## config.mk

```make
export PLATFORM = ihp-sg13g2
export DESIGN_NAME = generador_sensores
export DESIGN_NICKNAME = d
export VERILOG_FILES = /design/src/rtl/generador_sensores.sv
export SDC_FILE = /design/constraint.sdc
export NUM_CORES = 1
export LEC_CHECK = 0
export ABC_CLOCK_PERIOD_IN_PS = 1520
export BUFFER_PORTS_ARGS = -buffer_cell sg13g2_buf_1
export CAP_MARGIN = 20
export CORE_MARGIN = 22
export CORE_UTILIZATION = 42
export DETAILED_ROUTE_END_ITERATION = 10
export PLACE_DENSITY_LB_ADDON = 0.12
export SETUP_SLACK_MARGIN = 0.2
export SYNTH_ARGS = -nofsm -noshare
export SYNTH_HDL_FRONTEND = slang
export SYNTH_SLANG_ARGS = --single-unit
```

## constraint.sdc

```tcl
create_clock -name clk -period 1.52 [get_ports clk]
set_input_delay 0.304 -clock clk [delete_from_list [all_inputs] [get_ports clk]]
set_output_delay 0.304 -clock clk [all_outputs]
set_load 0.01 [all_outputs]
```

## src/rtl/generador_sensores.sv

```systemverilog
// rtl/generador_sensores.sv - two-beam sensor stimulus generator for the parking barrier
module generador_sensores #(
  parameter int DWELL_W = 8,
  parameter int CNT_W   = 8
) (
  input  logic               clk,
  input  logic               reset,
  input  logic               start,
  input  logic               dir,
  input  logic [DWELL_W-1:0] dwell,
  input  logic               abort,
  output logic [1:0]         sensor,
  output logic               busy,
  output logic               done,
  output logic               aborted,
  output logic [CNT_W-1:0]   n_entradas,
  output logic [CNT_W-1:0]   n_salidas
);

  typedef enum logic [1:0] {IDLE, FASE1, FASE2, FASE3} estado_t;

  estado_t            state;
  logic               dir_q;
  logic [DWELL_W-1:0] dwell_q;
  logic [DWELL_W-1:0] fase_cnt;

  // Sequence FSM: phase timing, registered beam pattern, status pulses and saturating counters
  always_ff @(posedge clk or negedge reset) begin
    if (!reset) begin
      state      <= IDLE;
      dir_q      <= 1'b0;
      dwell_q    <= '0;
      fase_cnt   <= '0;
      sensor     <= 2'b00;
      busy       <= 1'b0;
      done       <= 1'b0;
      aborted    <= 1'b0;
      n_entradas <= '0;
      n_salidas  <= '0;
    end else begin
      done    <= 1'b0;
      aborted <= 1'b0;
      if (state == IDLE) begin
        // abort is meaningless here, so it never blocks a start
        if (start) begin
          state    <= FASE1;
          fase_cnt <= '0;
          dir_q    <= dir;
          dwell_q  <= (dwell == '0) ? DWELL_W'(1) : dwell;
          sensor   <= dir ? 2'b01 : 2'b10;
          busy     <= 1'b1;
        end
      end else if (abort) begin
        // abort wins over a coincident FASE3 completion: nothing is counted
        state    <= IDLE;
        fase_cnt <= '0;
        sensor   <= 2'b00;
        busy     <= 1'b0;
        aborted  <= 1'b1;
      end else if (fase_cnt == dwell_q - DWELL_W'(1)) begin
        fase_cnt <= '0;
        case (state)
          FASE1: begin
            state  <= FASE2;
            sensor <= 2'b11;
          end
          FASE2: begin
            state  <= FASE3;
            sensor <= dir_q ? 2'b10 : 2'b01;
          end
          default: begin
            state  <= IDLE;
            sensor <= 2'b00;
            busy   <= 1'b0;
            done   <= 1'b1;
            if (!dir_q) begin
              if (n_entradas != '1) n_entradas <= n_entradas + CNT_W'(1);
            end else begin
              if (n_salidas != '1) n_salidas <= n_salidas + CNT_W'(1);
            end
          end
        endcase
      end else begin
        fase_cnt <= fase_cnt + DWELL_W'(1);
      end
    end
  end

endmodule
```

; ---- Word level (Yosys, flattened, before mapping)
; Cells that the tools add are included.
[classes]
n_reduce_logical = 9
muxes = 28
add_sub_neg = 4
n_eq_ne = 7
n_bitwise = 4
[op_table]
columns = op, n
row1 = $mux 8, 5
row2 = $add 8x1->8 const B, 3
row3 = $mux 2, 10
row4 = $ne 8x8->1 const B, 2
row5 = $reduce_and 6->1, 2
row6 = $mux 1, 11
row7 = $eq 8x8->1, 1
row8 = $logic_not 8->1, 1
row9 = $pmux 2 s2, 2
row10 = $sub 8x1->8 const B, 1
row11 = $not 1->1, 4
row12 = $reduce_and 2->1, 2
row13 = $ne 3x1->1 const B, 1
row14 = $reduce_and 3->1, 1
row15 = $reduce_bool 3->1, 1
row16 = $eq 2x1->1 const B, 1
row17 = $eq 2x2->1 const B, 1
row18 = $logic_not 2->1, 1
row19 = $ne 2x2->1 const B, 1
row20 = $reduce_or 2->1, 1
[totals]
input_bits = 13
out_inout_bits = 21
register_bits = 40
wordCells = 62

; ---- Logic depth before layout (Yosys ltp)
; Gate-level depths: netlist of the first run.
[logic_depth]
depth_word = 6
depth_mapped = 9
ltp_nobuf = 7

; ---- Least setup slack after synthesis of the first run
; No wires, ideal clock.
[synth_path]
path_type = register to register
from = register fase_cnt[5]
to = register sensor[0]
n_path_buf = 1
required_time_ns = 1.402
setup_time_ns = 0.118
path_stages_with_launch = 9
t_arrival_ns = 1.198
slack_ns = 0.204
synth_period_minus_slack_ns = 1.316
path_cell_list = dfrbpq_1 -> xnor2_1 -> mux2_1 -> o21ai_1 -> nand3_1 -> o21ai_1 -> buf_4 -> nand2b_2 -> mux2_1
[synth_between]
elab_chain_cells = 3
[synth_lines]
columns = element, line
row1 = start: declaration, 25  ; logic [DWELL_W-1:0] fase_cnt;
row2 = start signal: assignment, 84  ; fase_cnt <= fase_cnt + DWELL_W'(1);
row3 = $eq 8x8->1, 60  ; end else if (fase_cnt == dwell_q - DWELL_W'(1)) begin
row4 = $reduce_bool 3->1 (no source line), -
row5 = $reduce_and 2->1 (no source line), -
row6 = end signal: assignment, 50  ; sensor <= dir ? 2'b01 : 2'b10;
row7 = end signal: assignment, 69  ; sensor <= dir_q ? 2'b10 : 2'b01;
row8 = end: declaration, 12  ; output logic [1:0] sensor,
; Every way passes these cells.
; A chain may end at the register's enable or synchronous reset.

; ---- Worst setup path after layout of the first run
[layout_path]
from = register dwell_q[0]
to = register n_entradas[6]
[layout_between]
elab_chain_cells = 3
[layout_lines]
columns = element, line
row1 = start: declaration, 24  ; logic [DWELL_W-1:0] dwell_q;
row2 = start signal: assignment, 49  ; dwell_q <= (dwell == '0) ? DWELL_W'(1) : dwell;
row3 = $sub 8x1->8, 60
row4 = $eq 8x8->1, 60
row5 = $reduce_and 6->1 (no source line), -
row6 = end signal: assignment, 77  ; if (n_entradas != '1) n_entradas <= n_entradas + CNT_W'(1);
row7 = end: declaration, 16  ; output logic [CNT_W-1:0] n_entradas,
; Every way passes these cells.

==> run_results.csv, run 1 <==
group,metric,value,unit
outcome,status,"finished clean",
route,routed_wl,6840,µm
worst_setup_path,crit_start,"dwell_q[0]",
timing,fin_crit_sh,0.906,
synthesis,synth_top_area_share,0.509,
worst_setup_path,cp_cell_sequence,"nor2b_1 -> a22oi_1 -> a221oi_1 -> and2_1 -> nand3_1 -> buf_8 -> nor4_2 -> mux2_1",
placement,dp_worst_setup_slack,0.0485,ns
synthesis,synth_simple_gate_area_frac,0.231,
pwr,total_power,2.59,mW
global_routing,antenna_found_initial,0,
synthesis,synth_seq_cells,40,
worst_setup_path,required,1.63,ns
final_layout,n_antenna_cell,0,
timing,rsz0062_at_grt,"yes",
placement,gp_congestion,0.522,
timing,worstMarginPinSlew,0.281,ns
floorplanning,rows,25,
min_path,worst_hold_path_type,"in2reg",
worst_setup_path,slowest_delay,0.22,ns
final_layout,fin_cells,298,
synthesis,synthMuxAreaShare,0.0613,
synthesis,synth-seq-area-share,0.509,
synthesis,yosysWarnings,1,
synthesis,synthFlopType,"dfrbpq_1",
timing,finClkSkew,0.00582,ns
worst_setup_path,cp_data_arrival_time,1.49,ns
timing,drv_slew,0,
global_routing,grt_pass1_vias,1782,
final_layout,finalCoreUtilization,0.514,
final_layout,drive_gt1_frac,0.148,
route,first_iter_violations,105,
floorplanning,die_h,140,µm
clocking,clk_latency,0.23,ns
placement,dpl.cell_count,267,
placement,dp_hpwl,5100,µm
route,route.detailed.drc,0,
min_path,hold_start,"dwell[0]",
timing,setup_ws,0.143,ns
timing,max_freq,0.726,GHz
job,drv_cap,0,
worst_setup_path,start_kind,"register",
synthesis,yosys-top-cells-count,"dfrbpq_1 (40), o21ai_1 (18), nand2_1 (15), nor2_1 (14)",
route,via_count,1752,
global_routing,overflow,0,
floorplanning,initial_utilization,0.426,
synthesis,synth_comb_area_leader,"simple AND/OR/NAND/NOR gates",
worst_setup_path,worst_path_max_delay_cell,"dfrbpq_2",
floorplanning,dieArea,19500,µm²
placement,port_buffers,33,
clocking,cts_tree,"built",
final_layout,final_nets,313,
synthesis,synthTopCellsByArea,"dfrbpq_1 (51%), mux2_1 (6.1%), xnor2_1 (4.9%)",
floorplanning,num_tap_cells,0,
floorplanning,ios,34,
pwr,p_leak,294,nW
global_routing,grt_pass1_wl,10700,µm
synthesis,yosysMostFrequentCell,"dfrbpq_1",
synthesis,synthesis.nets,233,
worst_setup_path,regToRegStartpoint,"dwell_q[0]",
timing,hold_violations,0,
timing,setup_viol,0,
final_layout,area_growth,20.6,%
worst_setup_path,criticalPathCategory,"reg2reg",
global_routing,metal3_usage,0.0804,
timing,tns,0,ns
synthesis,syn-instance-count,220,
global_routing,grt.busiest_layer,"Metal2",
synthesis,synthXorXnorAreaFrac,0.0604,
pwr,power_density,557,nW/µm²
synthesis,synth_top_area_cell,"dfrbpq_1",
clocking,cts_buffers,9,
synthesis,synth_compound_area_frac,0.106,
global_routing,grt_max_degree,9,
synthesis,synth.distinct_cells,30,
synthesis,synthesis.area,3850,µm²
route,first_pass_iters,4,
floorplanning,core-area,9030,µm²
route,wire_per_inst,22.9,µm
clocking,cts.sinks,40,
floorplanning,die_x,140,µm
worst_setup_path,end_kind,"register",
clocking,cts-root-buf,"buf_4",
global_routing,track_usage,0.0496,
clocking,h-tree-depth,3,
clocking,cts.clk_slew.worst_paths,0.04,ns
timing,drv_fanout,0,
route,drtAntennaViolNets,0,
synthesis,avgSynthCellArea,17.5,µm²
timing,fin_crit,1.38,ns
timing,slew_headroom,0.888,
worst_setup_path,crit_fanout,7,
global_routing,grt_util_metal2,0.123,
route,avgViaCountPerCell,5.88,
global_routing,grt_util_metal4,0,
clocking,cts_buffer_depth,2,
pwr,vdd_drop_max,5200,µV
-- what timing repair did --
action,in CTS,in global routing
resized for setup,19,15
hold buffers,0,0
pin swaps,15,22
endpoints found under the setup margin,28,29
setup buffers,10,12
-- worst max-delay path: cells and delay by family, from the launching register on --
family	cells	cell delay, ns
AND/OR/NAND/NOR	4	0.50
AO/OA/AOI/OAI	2	0.24
flip-flops	1	0.22
multiplexers	1	0.19
buffers and inverters	1	0.13
-- worst paths after layout --
kind | endpoint | slack, ns | cells after the start
min reg2reg | n_entradas[5] | 0.29 | 1
min in group asynchronous | state[1] | 0.36 | 1
max reg2reg | n_entradas[6] | 0.14 | 8
max in group asynchronous | fase_cnt[2] | 0.81 | 3
max | n_entradas[6] | 0.14 | 8
min | dwell_q[0] | 0.26 | 3
-- kinds of logic after synthesis --
kind of cell / Yosys count
mux: 13
flops: 40
buf+inv: 16
simple gates: 95
compound gates: 40
xor+xnor: 16
-- power breakdown --
group / internal, mW / switching, mW
Combinational: 0.249 / 0.226
Clock: 0.217 / 0.235
Sequential: 1.59 / 0.0714
-- cells in the final DEF, fill, tap and decap left out, drive strengths merged --
master and n:
or4 1, a221oi 2, nand3 10, xor2 3
nand3b 3, and2 7, buf 85, dfrbpq 40
nand4 9, nand2b 9, nand2 15, o21ai 18
and3 2, xnor2 13, nor4 5, inv 9
or3 1, or2 1, nor2 14, and4 2
a22oi 3, nor3 12, a21oi 9, mux2 13
nor2b 4, a21o 8
-- flip-flops by register name, summed over array words and instances, names as in the netlist --
signal and cells:
state 2, aborted 1, n_salidas 8, dwell_q 8
fase_cnt 8, done 1, dir_q 1, sensor 2
busy 1, n_entradas 8
-- area by class of cell --
class	instances	area [µm²]
repair buffers	76	651
inverters	9	49.0
multi-input cells	164	1840
clock buffers	9	131
flip-flops and latches	40	1970
fillers	527	4390
-- per-layer routing --
metal   part of all wire  wire length (µm)
Metal5                 0                 0
Metal4            0.0076                52
Metal3              0.45              3110
Metal2              0.54              3680
-- per-stage QoR --
stage / cell area, µm² / hold slack [ns]
finish: 4640 / 0.256
detailed placement: 4170 / 0.280
CTS: 4470 / 0.248
global route: 4640 / 0.247
global placement: 4170 / 0.277
floorplan: 3850 / 0.291
(Power assumes the default switching activity.)
==> run 2, diff against run 1 <==
Settings changed: PLACE_DENSITY_LB_ADDON 0.12 to 0.08.
==> run 2 against run 1 <==
Cell count is 1.7% lower. Critical endpoint is now sensor[0]. Highest routed layer unchanged. Critical path depth is 1 higher. Hold slack worse by 0.0044 ns.
==> run_results.csv, run 2 (same netlist as run 1, synthesis figures left out) <==
group,metric,value,unit
worst_setup_path,criticalPathCategory,"reg2reg",
floorplanning,dieArea,19500,µm²
worst_setup_path,required,1.63,ns
clocking,cts.clk_slew.worst_paths,0.04,ns
placement,gp_congestion,0.531,
route,via_count,1758,
timing,drv_fanout,0,
timing,max_freq,0.721,GHz
route,route.detailed.drc,0,
timing,tns,0,ns
outcome,status,"finished clean",
clocking,cts_buffers,9,
global_routing,track_usage,0.0500,
worst_setup_path,start_kind,"register",
worst_setup_path,worst_path_max_delay_cell,"dfrbpq_2",
timing,hold_violations,0,
global_routing,overflow,0,
final_layout,n_antenna_cell,0,
placement,place_area,4190,µm²
global_routing,antenna_found_initial,0,
clocking,clk_latency,0.23,ns
route,drtAntennaViolNets,0,
floorplanning,die_x,140,µm
placement,dp_worst_setup_slack,0.0657,ns
worst_setup_path,crit_fanout,6,
pwr,vdd_drop_max,8080,µV
global_routing,grt_pass1_vias,1720,
global_routing,grt_max_degree,9,
worst_setup_path,cp_cell_sequence,"xnor2_1 -> buf_1 -> nand4_1 -> o21ai_1 -> nand3_1 -> o21ai_1 -> buf_4 -> nand2b_2 -> mux2_1",
floorplanning,ios,34,
clocking,h-tree-depth,3,
final_layout,area_growth,18.2,%
global_routing,grt_pass1_wl,10600,µm
route,routed_wl,6710,µm
timing,fin_crit,1.39,ns
worst_setup_path,critPathMostFrequentCell,"o21ai_1",
floorplanning,rows,25,
placement,dp_hpwl,5000,µm
worst_setup_path,path_delay_family,"simple AND/OR/NAND/NOR gates",
timing,setup_ws,0.133,ns
worst_setup_path,cp.buffers_inverters,2,
pwr,power_density,561,nW/µm²
route,first_iter_violations,85,
timing,finClkSkew,0.00511,ns
placement,port_buffers,33,
floorplanning,num_tap_cells,0,
floorplanning,die_h,140,µm
worst_setup_path,slowest_delay,0.20,ns
final_layout,drive_gt1_frac,0.119,
timing,worstMarginPinSlew,0.247,ns
route,wire_per_inst,22.9,µm
min_path,worst_hold_path_type,"in2reg",
pwr,p_leak,301,nW
timing,rsz0062_at_grt,"yes",
timing,slew_headroom,0.902,
floorplanning,core-area,9030,µm²
worst_setup_path,end_kind,"register",
floorplanning,initial_utilization,0.426,
clocking,ctsHoldBuffers,0,
route,first_pass_iters,4,
timing,setup_viol,0,
clocking,cts_tree,"built",
final_layout,final_nets,308,
final_layout,final_common_cell,"buf_1",
clocking,cts.sinks,40,
job,drv_cap,0,
final_layout,fin_area,4550,µm²
timing,fin_crit_sh,0.913,
timing,drv_slew,0,
worst_setup_path,cp_data_arrival_time,1.50,ns
final_layout,final_cell_mix,"buf_1 (65), dfrbpq_1 (34), o21ai_1 (18)",
route,avgViaCountPerCell,6.00,
clocking,cts-root-buf,"buf_4",
clocking,cts_buffer_depth,2,
run 2: cell types whose count changed in the layout (fill, tap and decap cells not counted):
cell,before,now
buf_1,64,65
buf_2,6,2
buf_4,10,11
buf_8,5,2
dfrbpq_1,33,34
dfrbpq_2,7,6
nor2_1,10,12
nor2_2,4,2
run 2: tightest hold or removal path: stages:
cell and delay [ns]:
buf_1 0.05, a21oi_1 0.04, o21ai_1 0.05
run 2: path summary, 6_finish.rpt:
path,from,endpoint,slack [ns],depth (start not counted)
max,fase_cnt[5],sensor[0],0.13,9
min,dwell[0],dwell_q[0],0.25,3
max reg2reg,fase_cnt[5],sensor[0],0.13,9
min reg2reg,n_entradas[1],n_entradas[1],0.29,1
max in group asynchronous,reset,dwell_q[6],0.82,3
min in group asynchronous,reset,fase_cnt[5],0.49,2
run 2: routing by layer:
metal	track usage	vias to the layer above	routed length, µm
Metal5	0	-	0
Metal4	0	0	99
Metal3	0.0793	22	3070
Metal2	0.127	774	3540
Metal1	-	962	-
run 2: layout make-up:
cell class              instances  area [µm²]
clock buffers                   9         131
fillers                       518        4480
inverters                       9        49.0
multi-input cells             164        1830
flip-flops and latches         40        1970
repair buffers                 71         566
run 2: repair_timing:
| item | 4_1_cts | 5_1_grt |
|---|---|---|
| cloned | 0 | 0 |
| endpoints found under the setup margin | 26 | 29 |
| resized for setup | 17 | 8 |
| setup buffers | 11 | 3 |
| pin swaps | 13 | 13 |
run 2: stage by stage:
step | power, mW | hold WS, ns | utilization | std cells
global route | 2.67 | 0.238 | 0.504 | 293
detailed placement | 2.05 | 0.283 | 0.465 | 270
CTS | 2.55 | 0.237 | 0.496 | 290
global placement | 2.05 | 0.281 | 0.465 | 270
finish | 2.55 | 0.251 | 0.504 | 293
floorplan | 1.94 | 0.291 | - | 220
run 2: report_power, final:
part           switching [mW]  internal, mW
clock                   0.233         0.217
sequential             0.0768          1.59
combinational           0.215         0.225
